`config.mk`:
```
export PLATFORM = ihp-sg13g2
export DESIGN_NAME = mem_arbiter_flat
export DESIGN_NICKNAME = d
export VERILOG_FILES = /design/src/rtl/mem_arbiter_if.sv /design/src/rtl/mem_arbiter.sv /design/src/flat_wrapper.sv
export SDC_FILE = /design/constraint.sdc
export NUM_CORES = 1
export LEC_CHECK = 0
export BUFFER_PORTS_ARGS = -buffer_cell sg13g2_buf_2
export CAP_MARGIN = 10
export CORE_UTILIZATION = 38
export CTS_CLUSTER_SIZE = 8
export DETAILED_ROUTE_END_ITERATION = 7
export GPL_TIMING_DRIVEN = 0
export PLACE_DENSITY_LB_ADDON = 0.3
export SETUP_SLACK_MARGIN = 0.15
export SLEW_MARGIN = 20
export SYNTH_ARGS = -nofsm -noshare
export SYNTH_HDL_FRONTEND = slang
export SYNTH_SLANG_ARGS = --single-unit
```
`constraint.sdc`:
```
create_clock -name clk_i -period 1.2 [get_ports clk_i]
set_input_delay 0.12 -clock clk_i [delete_from_list [all_inputs] [get_ports clk_i]]
set_output_delay 0.12 -clock clk_i [all_outputs]
set_load 0.02 [all_outputs]
```
`src/rtl/mem_arbiter_if.sv`:
```
// Requester-side and memory-side signals of the shared memory port arbiter.
// Flow control is grant/wready/rvalid driven; requesters cannot stall a granted burst.
interface mem_arbiter_if #(
  parameter int NUM_MASTERS = 3,
  parameter int ADDR_WIDTH  = 16,
  parameter int DATA_WIDTH  = 8,
  parameter int LEN_WIDTH   = 4
);
  logic [NUM_MASTERS-1:0]            req;
  logic [NUM_MASTERS-1:0]            write;
  logic [NUM_MASTERS*ADDR_WIDTH-1:0] addr;
  logic [NUM_MASTERS*LEN_WIDTH-1:0]  len;
  logic [NUM_MASTERS*DATA_WIDTH-1:0] wdata;
  logic [NUM_MASTERS-1:0]            grant;
  logic [NUM_MASTERS-1:0]            wready;
  logic [NUM_MASTERS-1:0]            rvalid;
  logic [NUM_MASTERS-1:0]            done;
  logic [DATA_WIDTH-1:0]             rdata;
  logic                              busy;
  logic [ADDR_WIDTH-1:0]             mem_address;
  logic                              mem_enable;
  logic                              mem_mode;
  logic [DATA_WIDTH-1:0]             mem_wdata;
  logic [DATA_WIDTH-1:0]             mem_rdata;

  modport master (
    output req, write, addr, len, wdata, mem_rdata,
    input  grant, wready, rvalid, done, rdata, busy,
    input  mem_address, mem_enable, mem_mode, mem_wdata
  );

  modport slave (
    input  req, write, addr, len, wdata, mem_rdata,
    output grant, wready, rvalid, done, rdata, busy,
    output mem_address, mem_enable, mem_mode, mem_wdata
  );
endinterface

```
`src/rtl/mem_arbiter.sv`:
```
// Round-robin arbiter granting whole incrementing bursts on one 8-bit sync memory port.
// Latency: 1 arbitration cycle, N beat cycles, 1 finish cycle; read data 1 cycle after strobe; no backpressure.
module mem_arbiter #(
  parameter int NUM_MASTERS = 3,
  parameter int ADDR_WIDTH  = 16,
  parameter int DATA_WIDTH  = 8,
  parameter int LEN_WIDTH   = 4
) (
  input  logic          clk_i,
  input  logic          rst_n_i,
  mem_arbiter_if.slave  bus_io
);
  localparam int OW = $clog2(NUM_MASTERS);

  typedef enum logic [1:0] {IDLE, XFER, FINISH} state_e;

  state_e                 state_q;
  logic [OW-1:0]          owner_q;
  logic [OW-1:0]          rr_ptr_q;
  logic [ADDR_WIDTH-1:0]  addr_cnt_q;
  logic [LEN_WIDTH-1:0]   beats_left_q;
  logic                   dir_q;
  logic                   rd_pending_q;

  logic                   win_vld;
  logic [OW-1:0]          win_idx;

  logic [NUM_MASTERS-1:0] grant_c;
  logic [NUM_MASTERS-1:0] wready_c;
  logic [NUM_MASTERS-1:0] rvalid_c;
  logic [NUM_MASTERS-1:0] done_c;
  logic [ADDR_WIDTH-1:0]  mem_address_c;
  logic                   mem_enable_c;
  logic                   mem_mode_c;
  logic [DATA_WIDTH-1:0]  mem_wdata_c;

  function automatic logic [OW-1:0] rr_idx(input logic [OW-1:0] base, input int off);
    int s;
    s = int'(base) + off;
    if (s >= NUM_MASTERS) s = s - NUM_MASTERS;
    return OW'(s);
  endfunction

  // First requester at or after rr_ptr, wrapping past the top index.
  always_comb begin
    win_vld = 1'b0;
    win_idx = rr_ptr_q;
    for (int i = 0; i < NUM_MASTERS; i++) begin
      if (!win_vld && bus_io.req[rr_idx(rr_ptr_q, i)]) begin
        win_vld = 1'b1;
        win_idx = rr_idx(rr_ptr_q, i);
      end
    end
  end

  always_ff @(posedge clk_i or negedge rst_n_i) begin
    if (!rst_n_i) begin
      state_q      <= IDLE;
      owner_q      <= '0;
      rr_ptr_q     <= '0;
      addr_cnt_q   <= '0;
      beats_left_q <= '0;
      dir_q        <= 1'b0;
      rd_pending_q <= 1'b0;
    end else begin
      case (state_q)
        IDLE: begin
          rd_pending_q <= 1'b0;
          if (win_vld) begin
            owner_q      <= win_idx;
            addr_cnt_q   <= bus_io.addr[win_idx*ADDR_WIDTH +: ADDR_WIDTH];
            beats_left_q <= bus_io.len[win_idx*LEN_WIDTH +: LEN_WIDTH];
            dir_q        <= bus_io.write[win_idx];
            state_q      <= XFER;
          end
        end
        XFER: begin
          addr_cnt_q   <= addr_cnt_q + ADDR_WIDTH'(1);
          beats_left_q <= beats_left_q - LEN_WIDTH'(1);
          rd_pending_q <= ~dir_q;
          if (beats_left_q == '0) state_q <= FINISH;
        end
        FINISH: begin
          rd_pending_q <= 1'b0;
          rr_ptr_q     <= (owner_q == OW'(NUM_MASTERS - 1)) ? '0 : owner_q + OW'(1);
          state_q      <= IDLE;
        end
        default: begin
          rd_pending_q <= 1'b0;
          state_q      <= IDLE;
        end
      endcase
    end
  end

  // Outputs decode the registers directly so an async reset clears them at once.
  always_comb begin
    grant_c       = '0;
    wready_c      = '0;
    rvalid_c      = '0;
    done_c        = '0;
    mem_address_c = '0;
    mem_enable_c  = 1'b0;
    mem_mode_c    = 1'b0;
    mem_wdata_c   = '0;
    case (state_q)
      XFER: begin
        grant_c[owner_q]  = 1'b1;
        wready_c[owner_q] = dir_q;
        mem_enable_c      = 1'b1;
        mem_address_c     = addr_cnt_q;
        mem_mode_c        = dir_q;
        mem_wdata_c       = bus_io.wdata[owner_q*DATA_WIDTH +: DATA_WIDTH];
      end
      FINISH: begin
        grant_c[owner_q] = 1'b1;
        done_c[owner_q]  = 1'b1;
      end
      default: ;
    endcase
    rvalid_c[owner_q] = rd_pending_q;
  end

  assign bus_io.grant       = grant_c;
  assign bus_io.wready      = wready_c;
  assign bus_io.rvalid      = rvalid_c;
  assign bus_io.done        = done_c;
  assign bus_io.rdata       = rd_pending_q ? bus_io.mem_rdata : '0;
  assign bus_io.busy        = (state_q != IDLE);
  assign bus_io.mem_address = mem_address_c;
  assign bus_io.mem_enable  = mem_enable_c;
  assign bus_io.mem_mode    = mem_mode_c;
  assign bus_io.mem_wdata   = mem_wdata_c;
endmodule

```
`src/flat_wrapper.sv`:
```
// flat-port wrapper written by rule: the top's interface ports become plain ports
module mem_arbiter_flat 
#(
  parameter int NUM_MASTERS = 3,
  parameter int ADDR_WIDTH  = 16,
  parameter int DATA_WIDTH  = 8,
  parameter int LEN_WIDTH   = 4
)
  (clk_i, rst_n_i, bus_io_req, bus_io_write, bus_io_addr, bus_io_len, bus_io_wdata, bus_io_mem_rdata, bus_io_grant, bus_io_wready, bus_io_rvalid, bus_io_done, bus_io_rdata, bus_io_busy, bus_io_mem_address, bus_io_mem_enable, bus_io_mem_mode, bus_io_mem_wdata);
  mem_arbiter_if #(.NUM_MASTERS(NUM_MASTERS), .ADDR_WIDTH(ADDR_WIDTH), .DATA_WIDTH(DATA_WIDTH), .LEN_WIDTH(LEN_WIDTH)) bus_io_i ();
  input  logic clk_i;
  input  logic rst_n_i;
  input wire logic [$bits(bus_io_i.req)-1:0] bus_io_req;
  input wire logic [$bits(bus_io_i.write)-1:0] bus_io_write;
  input wire logic [$bits(bus_io_i.addr)-1:0] bus_io_addr;
  input wire logic [$bits(bus_io_i.len)-1:0] bus_io_len;
  input wire logic [$bits(bus_io_i.wdata)-1:0] bus_io_wdata;
  input wire logic [$bits(bus_io_i.mem_rdata)-1:0] bus_io_mem_rdata;
  output wire logic [$bits(bus_io_i.grant)-1:0] bus_io_grant;
  output wire logic [$bits(bus_io_i.wready)-1:0] bus_io_wready;
  output wire logic [$bits(bus_io_i.rvalid)-1:0] bus_io_rvalid;
  output wire logic [$bits(bus_io_i.done)-1:0] bus_io_done;
  output wire logic [$bits(bus_io_i.rdata)-1:0] bus_io_rdata;
  output wire logic [$bits(bus_io_i.busy)-1:0] bus_io_busy;
  output wire logic [$bits(bus_io_i.mem_address)-1:0] bus_io_mem_address;
  output wire logic [$bits(bus_io_i.mem_enable)-1:0] bus_io_mem_enable;
  output wire logic [$bits(bus_io_i.mem_mode)-1:0] bus_io_mem_mode;
  output wire logic [$bits(bus_io_i.mem_wdata)-1:0] bus_io_mem_wdata;
  assign bus_io_i.req = bus_io_req;
  assign bus_io_i.write = bus_io_write;
  assign bus_io_i.addr = bus_io_addr;
  assign bus_io_i.len = bus_io_len;
  assign bus_io_i.wdata = bus_io_wdata;
  assign bus_io_i.mem_rdata = bus_io_mem_rdata;
  assign bus_io_grant = bus_io_i.grant;
  assign bus_io_wready = bus_io_i.wready;
  assign bus_io_rvalid = bus_io_i.rvalid;
  assign bus_io_done = bus_io_i.done;
  assign bus_io_rdata = bus_io_i.rdata;
  assign bus_io_busy = bus_io_i.busy;
  assign bus_io_mem_address = bus_io_i.mem_address;
  assign bus_io_mem_enable = bus_io_i.mem_enable;
  assign bus_io_mem_mode = bus_io_i.mem_mode;
  assign bus_io_mem_wdata = bus_io_i.mem_wdata;
  mem_arbiter #(.NUM_MASTERS(NUM_MASTERS), .ADDR_WIDTH(ADDR_WIDTH), .DATA_WIDTH(DATA_WIDTH), .LEN_WIDTH(LEN_WIDTH)) u_core (.clk_i(clk_i), .rst_n_i(rst_n_i), .bus_io(bus_io_i));
endmodule
```
==> results of run 1 <==
## routing by layer
metal   GRT usage, %  share of wire (%)  up-vias
Metal4         1.557                 11        8
Metal3         15.65                 38      276
Metal5             0               0.35        -
Metal1             -                  -     1620
Metal2         29.36                 51     1692
## worst max-delay path, stage by stage (launching register included)
cell and delay (ns):
dfrbpq_2 0.25, nand4_1 0.18, buf_2 0.15, nor4_2 0.16
nand3_1 0.19, buf_1 0.13, a21oi_1 0.10, nor2_1 0.07
a221oi_1 0.09
## layout make-up
class / count / share of cell area [%]
repair buffers: 231 / 37.61
multi-input cells: 248 / 36.27
clock buffers: 8 / 1.222
flip-flops and latches: 28 / 17.95
inverters: 13 / 1.128
plain buffers: 22 / 5.826
## final timing paths
check	slack [ns]	startpoint	cells after the start	to
worst max-delay path	-0.25	u_core.addr_cnt_q[0]	8	u_core.addr_cnt_q[14]
worst min-delay path	0.12	bus_io_len[8]	3	u_core.beats_left_q[0]
worst max register to register	-0.25	u_core.addr_cnt_q[0]	8	u_core.addr_cnt_q[14]
worst min register to register	0.31	u_core.dir_q	1	u_core.rd_pending_q
max in group asynchronous	0.66	rst_n_i	3	u_core.addr_cnt_q[5]
min in group asynchronous	0.41	rst_n_i	3	u_core.addr_cnt_q[13]
## sequential cells by signal, summed over array words and instances (netlist names)
signal / flops
u_core.rd_pending_q: 1
u_core.beats_left_q: 4
u_core.rr_ptr_q: 2
u_core.state_q: 2
u_core.owner_q: 2
u_core.addr_cnt_q: 16
u_core.dir_q: 1
## kinds of logic (layout without fill, tap and decap cells)
kind of cell           count (synthesis)  after routing  synth area share, %
and+or+nand+nor                      142            142                28.54
DFF                                   28             28                31.92
buffers and inverters                 35            274                7.303
muxes                                 30             30                12.71
AOI/OAI and AO/OA                     76             76                19.54
## what timing repair did
action	in CTS	in global routing
pin swaps	32	12
gates cloned	0	0
resized for setup	141	30
hold buffers	0	0
setup endpoints to repair	63	66
setup buffers	42	18
## placed cells by master (no fill, tap or decap), types with 19 or more instances in the layout
master / count
buf_8: 50
buf_2: 144
buf_1: 48
nor2_1: 19
mux2_1: 29
nor2_2: 23
dfrbpq_1: 20
nand2_1: 19
a21oi_1: 21
a221oi_1: 19
## synth_stat cells, drive strengths merged (4+ instances only)
library cell / number
dfrbpq: 28
nor2b: 4
nand2b: 7
inv: 13
buf: 22
and2: 20
or2: 6
nand3: 9
a21o: 7
nor3: 15
a221oi: 19
o21ai: 17
nor2: 42
a22oi: 12
nand2: 26
nor4: 4
nand4: 7
a21oi: 21
mux2: 30
## power by group
part | switching, W | internal [W] | total, W
Combinational | 0.00286 | 0.00359 | 0.00645
Sequential | 0.000334 | 0.00191 | 0.00225
Clock | 0.000227 | 0.000183 | 0.000410
Total | 0.00342 | 0.00569 | 0.00911
## metrics by stage
stage                     area (um2)  hold WS (ns)  TNS [ns]  cells
after floorplan                 4385        0.2170  -0.03368    311
after global placement          5710        0.2625    -2.138    457
after CTS                       7381        0.1286    -6.970    532
after global routing            7724        0.1329    -12.05    550
after detailed placement        5891        0.2795    -25.78    482
final                           7724        0.1202    -8.820    550
==> impl_metrics.yaml, run 1 <==
finish:
  nets: 649
  drive_gt1_share_pct: 50.00
  area_delta_synth_final_pct: 79.70
  fillers: 458
  diodes: 0
  multi_input_area_mm2: 0.002801
  fin_util_pct: 71.34
  regArea_mm2: 0.001386
clocking:
  cts_tree: "built"
  numCtsBuffers: 5
  cts_root_buffer: "buf_4"
  htree_levels: 2
  cts_num_sinks: 28
  clock_path_buffers: 2
  clock_latency_ns: 0.20
  path_clk_slew_ns: 0.06
yosys:
  syn_avg_cell_area_um2: 13.82
  synth_top_area_share_pct: 31.92
  synth_area_leaders: "dfrbpq_1 (32%), mux2_1 (12%), nor2_1 (6.9%), a221oi_1 (6.4%), a21oi_1 (4.4%)"
  synth_cell_type_count: 28
  syn_nets: 411
  synth-seq-cells: 28
  syn_inst: 311
  synth_area_mm2: 0.004298
  ys.flop_type: "dfrbpq_1"
  yosys_warnings: 1
  yosysSeqAreaShare_pct: 31.92
  synth_area_leader_cell: "dfrbpq_1"
timing:
  fin_crit_sh_pct: 120.7
  finalSetupViolCount: 59
  fmax_ghz: 0.6902
  final_hold_viol_count: 0
  worstMarginPinSlew_ns: 0.3465
  finalWorstSetupSlack_ns: -0.2489
  fin_skew_ns: 0.009742
  drv_slew: 0
  relSlewSlack_pct: 86.18
  grt_setup_unrepaired: "true"
  drv_fanout: 0
  fin_crit_ns: 1.449
global_route:
  grt-ovfl-total: 0
  grt_pass1_vias: 3374
  antenna_found_initial: 0
  grt_pass1_wl_um: 24600
  grtUsageTotal_pct: 11.19
  grt_start_max_net_pins: 9
drt:
  wirelength_um: 17890
  wirelength_metal2_um: 9089
  viasPerCell: 6.538
  drtIter0Drc: 272
  firstDrtPassIters: 4
  vias: 3596
  metal3_length_um: 6831
  wl_per_cell_um: 32.53
  route.metal4.wl_um: 1909
  ant_nets: 0
  drc: 0
floorplanning:
  die_h_um: 141.4
  start_util_pct: 39.70
  dieArea_mm2: 0.01998
  core_mm2: 0.01083
  ios: 147
  nWellTaps: 0
  rows: 27
  fp.dieW_um: 141.4
place:
  place.port_buffers: 146
  post-place-ws_ns: -0.6892
  dp.final_hpwl_um: 12180
  place.gp.congestion: 0.4965
status:
  outcome: "finished, violations left"
  violations: "negative setup slack"
power:
  cellPowerDensity_mw_per_mm2: 1179
  irDropWorstVdd_mv: 10.29
  power.total_w: 0.009105
  p_leak_nw: 288.2
critical_path:
  crit_path_start_kind: "register"
  worstPathArrival_ns: 1.52
  cp-end-kind: "register"
  critical_path_class: "reg2reg"
  critical_path_peak_fanout: 8
  worstPathRequired_ns: 1.27
hold_path:
  worstHoldPathType: "in2reg"
job:
  maxCapViolations: 0
(Power assumes the default switching activity.)
==> run 2: changes to the inputs <==
- BUFFER_PORTS_ARGS: -buffer_cell sg13g2_buf_2 -> -buffer_cell sg13g2_buf_4
==> impl_metrics.yaml, run 2 (same netlist as run 1, synthesis figures left out) <==
status:
  outcome: "finished, violations left"
  violations: "negative setup slack"
critical_path:
  rr_worst_depth: 8
  crit_path_start_kind: "register"
  reg2reg_from: "u_core.addr_cnt_q[3]"
  max_stage_delay_ns: 0.24
  cp-end-kind: "register"
  critPathMostFrequentCell: "buf_4"
  cp_slowest_cell: "dfrbpq_1"
  r2r-end: "u_core.addr_cnt_q[15]"
  worstPathArrival_ns: 1.57
  rrSetupSlack_ns: -0.28
  critical_path_peak_fanout: 3
  critical_path_class: "reg2reg"
  crit_chain: "nand4_1 -> buf_4 -> nor4_2 -> nand3_1 -> buf_4 -> o21ai_1 -> a21oi_1 -> nor3_2"
  worstPathRequired_ns: 1.29
finish:
  multi_input_area_mm2: 0.002821
  largest_register: "u_core.addr_cnt_q"
  layout_common_cells: "buf_4 (127), buf_8 (60), buf_1 (44), mux2_1 (29), nor2_2 (26)"
  final_cell_count_no_fill: 554
  final_common_cell: "buf_4"
  top_regs: "u_core.addr_cnt_q x16, u_core.beats_left_q x4"
  diodes: 0
  regArea_mm2: 0.001388
  fin_area_mm2: 0.008731
  fillers: 362
  drive_gt1_share_pct: 52.71
  nets: 653
  largest_reg_flops: 16
  area_delta_synth_final_pct: 103.1
global_route:
  grt_start_max_net_pins: 9
  grtUsageTotal_pct: 12.79
  grt_pass1_vias: 3558
  grt_pass1_wl_um: 27870
  antenna_found_initial: 0
  grt-ovfl-total: 0
floorplanning:
  ios: 147
  dieArea_mm2: 0.01998
  fp.dieW_um: 141.4
  start_util_pct: 39.70
  rows: 27
  die_h_um: 141.4
  nWellTaps: 0
  core_mm2: 0.01083
hold_path:
  min_from: "bus_io_len[8]"
  worstHoldPathType: "in2reg"
  holdPathStages: 3
  min_to: "u_core.beats_left_q[0]"
timing:
  fin_crit_ns: 1.478
  fin_crit_sh_pct: 123.2
  drv_fanout: 0
  fmax_ghz: 0.6764
  drv_slew: 0
  finalSetupViolCount: 60
  worstMarginPinSlew_ns: 0.3935
  grt_setup_unrepaired: "true"
  relSlewSlack_pct: 84.31
  finalWorstSetupSlack_ns: -0.2784
  final_hold_viol_count: 0
  fin_skew_ns: 0.009118
clocking:
  htree_levels: 2
  cts_tree: "built"
  path_clk_slew_ns: 0.07
  cts_num_sinks: 28
  clock_path_buffers: 2
  numCtsBuffers: 5
  clock_latency_ns: 0.22
  cts_root_buffer: "buf_4"
  holdBufCountCts: 0
drt:
  drtIter0Drc: 504
  firstDrtPassIters: 5
  wl_per_cell_um: 39.14
  vias: 3871
  wirelength_um: 21680
  ant_nets: 0
  drc: 0
  viasPerCell: 6.987
place:
  dp.final_hpwl_um: 12800
  dp_cells: 482
  post-place-ws_ns: -0.6819
  place.gp.congestion: 0.4908
  postPlaceCellArea_mm2: 0.006686
  place.port_buffers: 146
power:
  p_leak_nw: 259.8
  cellPowerDensity_mw_per_mm2: 1139
  power.total_w: 0.009947
  irDropWorstVdd_mv: 21.68
job:
  maxCapViolations: 0
-- run 2: cell types whose count changed in the layout (fill, tap and decap cells not counted), moves of 5 or more --
cell     previous run  this run
buf_8              50        60
buf_2             144        19
a21oi_2             0         5
a21oi_1            21        16
buf_4               8       127
-- run 2: stage by stage --
step	TNS, ns	util, %	hold slack, ns
4_1_cts	-5.762	77.14	0.1170
3_3_place_gp	-1.746	60.08	0.2595
6_report	-11.51	80.64	0.1041
5_1_grt	-14.31	80.64	0.1080
3_5_place_dp	-25.95	61.76	0.2665
2_1_floorplan	-0.03368	-	0.2170
-- run 2: report_power, final --
| group | internal [W] | switching, W |
|---|---|---|
| registers | 0.00191 | 0.000365 |
| clock network | 0.000184 | 0.000267 |
| logic | 0.00403 | 0.00319 |
-- run 2: area by class of cell --
type / count / share of cell area (%)
repair buffers: 235 / 43.70
multi-input cells: 248 / 32.32
flip-flops and latches: 28 / 15.90
plain buffers: 22 / 5.964
clock buffers: 8 / 1.081
inverters: 13 / 1.039
-- run 2: worst max-delay path by stage --
stage	from	endpoint	slack [ns]	cells after the start
6_report	u_core.addr_cnt_q[3]	u_core.addr_cnt_q[15]	-0.28	8
5_1_grt	u_core.addr_cnt_q[3]	u_core.addr_cnt_q[15]	-0.33	8
4_1_cts	u_core.state_q[1]	bus_io_mem_address[1]	-0.19	12
3_5_place_dp	u_core.state_q[0]	bus_io_mem_address[1]	-0.68	12
3_3_place_gp	u_core.addr_cnt_q[2]	u_core.addr_cnt_q[15]	-0.25	6
2_1_floorplan	u_core.addr_cnt_q[1]	u_core.addr_cnt_q[11]	-0.02	6
-- run 2: routing by layer --
metal / wire length, um / vias up / global-route usage, %
Metal2: 10620 / 1829 / 34.75
Metal4: 3183 / 36 / 2.046
Metal3: 7689 / 376 / 16.76
Metal1: - / 1630 / -
Metal5: 187 / - / 0
-- run 2: worst max-delay path: cells and delay by family, from the launching register on --
kind | cells | cell delay (ns)
buffers and inverters | 2 | 0.25
flip-flops | 1 | 0.24
AND/OR/NAND/NOR | 4 | 0.62
AO/OA/AOI/OAI | 2 | 0.24
-- run 2: what timing repair did --
action / CTS / global route
resized for setup: 173 / 34
pin swaps: 36 / 13
setup endpoints to repair: 65 / 67
setup buffers: 50 / 14
hold endpoints to repair: 0 / 0
==> run 3: changes to the inputs <==
- BUFFER_PORTS_ARGS: -buffer_cell sg13g2_buf_4 -> unset
- DONT_BUFFER_PORTS: unset -> 1
- clock period: 1.2 -> 1.4 ns (I/O delays scaled with it)
==> impl_metrics.yaml, run 3 (same netlist as run 1, synthesis figures left out) <==
hold_path:
  worstHoldPathType: "in2async"
finish:
  largest_register: "u_core.addr_cnt_q"
  fillers: 601
  final_common_cell: "buf_1"
  layout_common_cells: "buf_1 (51), mux2_1 (29), nor2_2 (23), dfrbpq_1 (22)"
  area_delta_synth_final_pct: 39.13
  diodes: 0
  drive_gt1_share_pct: 32.59
  top_regs: "u_core.addr_cnt_q x16, u_core.beats_left_q x4"
  nets: 501
  largest_reg_flops: 16
  fin_util_pct: 55.24
timing:
  relSlewSlack_pct: 85.75
  hold_slack_ns: 0.03306
  drv_slew: 0
  finalSetupViolCount: 0
  fmax_ghz: 0.7226
  fin_crit_ns: 1.384
  final_hold_viol_count: 0
  setup_tns_ns: 0
  grt_setup_unrepaired: "true"
  drv_fanout: 0
  fin_skew_ns: 0.003804
  worstMarginPinSlew_ns: 0.3573
  fin_crit_sh_pct: 98.85
critical_path:
  max_stage_delay_ns: 0.20
  critical_path_peak_fanout: 4
  rr_worst_depth: 14
  crit_chain: "buf_8 -> buf_16 -> nand2b_1 -> buf_2 -> buf_8 -> inv_8 -> buf_1 -> buf_8 -> buf_1 -> nand2_1 -> nand3_1 -> o21ai_1 -> nand2_1 -> a21o_1"
  crit_path_start_kind: "register"
  cp-end-kind: "register"
  cp_slowest_cell: "dfrbpq_1"
  worstPathRequired_ns: 1.49
  critPathMostFrequentCell: "buf_8"
  critical_path_class: "reg2reg"
  worstPathArrival_ns: 1.47
floorplanning:
  start_util_pct: 39.70
  core_mm2: 0.01083
  rows: 27
  ios: 147
  dieArea_mm2: 0.01998
  fp.dieW_um: 141.4
  die_h_um: 141.4
  nWellTaps: 0
global_route:
  grt_pass1_wl_um: 19780
  grt_start_max_net_pins: 29
  grtUsageTotal_pct: 9.060
  grt-ovfl-total: 0
  grt_pass1_vias: 2527
  antenna_found_initial: 0
power:
  share_seq_of_total_power_pct: 29.1
  switching_share_pct: 39.51
  internal_power_w: 0.003924
  irDropWorstVdd_mv: 8.658
  combPwrFrac_pct: 65.6
  cellPowerDensity_mw_per_mm2: 1085
  p_sw_w: 0.002564
  p_leak_nw: 353.3
  pwr-share-clk_pct: 5.3
drt:
  metal3_length_um: 5963
  wl_per_cell_um: 36.83
  viasPerCell: 6.831
  wirelength_metal2_um: 8074
  vias: 2746
  route.metal4.wl_um: 769
  drc: 0
  ant_nets: 0
  drtIter0Drc: 282
  firstDrtPassIters: 4
  wirelength_um: 14810
  highest_layer: "Metal4"
clocking:
  htree_levels: 2
  numCtsBuffers: 5
  cts_tree: "built"
  clock_latency_ns: 0.20
  cts_root_buffer: "buf_4"
  clock_path_buffers: 2
  holdBufCountCts: 0
  cts_num_sinks: 28
  path_clk_slew_ns: 0.06
place:
  place.port_buffers: 0
  place.gp.congestion: 0.5558
  dp.final_hpwl_um: 10540
job:
  maxCapViolations: 0
status:
  outcome: "completed"
## run 3: cell types whose count changed in the layout (fill, tap and decap cells not counted), sizes merged
| cell | change |
|---|---|
| buf | -152 |
## run 3: routing by layer
metal	vias up	global-route usage, %
Metal1	1331	-
Metal2	1289	23.85
Metal3	126	13.58
Metal4	0	0
Metal5	-	0
## run 3: cell type report
class | instances | area (um2) | share of cell area (%)
Inverter | 13 | 90.72 | 1.517
Timing Repair Buffer | 83 | 1134 | 18.96
Buffer | 22 | 453.6 | 7.585
Multi-Input combinational cell | 248 | 2825 | 47.24
Sequential cell | 28 | 1383 | 23.12
Clock buffer | 8 | 94.35 | 1.578
## run 3: repair_timing
item                       CTS  global route
setup buffers               34            29
setup endpoints to repair   61            55
resized for setup          112            50
gates cloned                 0             0
pin swaps                   24            26
## run 3: stage by stage
stage	cell area (um2)	worst slack, ns	total power, W	instances
3_5_place_dp	4449	-0.5863	0.004501	331
4_1_cts	5411	0.02247	0.005752	373
5_1_grt	5980	-0.06562	0.006836	402
3_3_place_gp	4304	-0.2640	0.004327	311
2_1_floorplan	4304	0.1586	0.003796	311
6_report	5980	0.01608	0.006489	402
## run 3: power by group through the flow
stage	clock (W)	sequential [W]	combinational, W
after global routing	0.000383	0.00192	0.00453
after global placement	0	0.00189	0.00243
after CTS	0.000346	0.00188	0.00353
final	0.000342	0.00189	0.00426
after floorplan	0	0.00183	0.00197
after detailed placement	0	0.00189	0.00261
## run 3: final timing paths
check / start / end / slack, ns
worst max-delay path: u_core.state_q[1] / u_core.addr_cnt_q[4] / 0.02
worst min-delay path: rst_n_i / u_core.addr_cnt_q[15] / 0.03
worst max register to register: u_core.state_q[1] / u_core.addr_cnt_q[4] / 0.02
worst min register to register: u_core.dir_q / u_core.rd_pending_q / 0.29
max in group asynchronous: rst_n_i / u_core.rd_pending_q / 1.33
min in group clk_i: bus_io_len[11] / u_core.beats_left_q[3] / 0.09
## run 3: worst max-delay path: cells and delay by family, from the launching register on
family                 cells  cell delay (ns)
AOI/OAI and AO/OA          2             0.20
buffers and inverters      8             0.59
and+or+nand+nor            4             0.28
DFF                        1             0.20
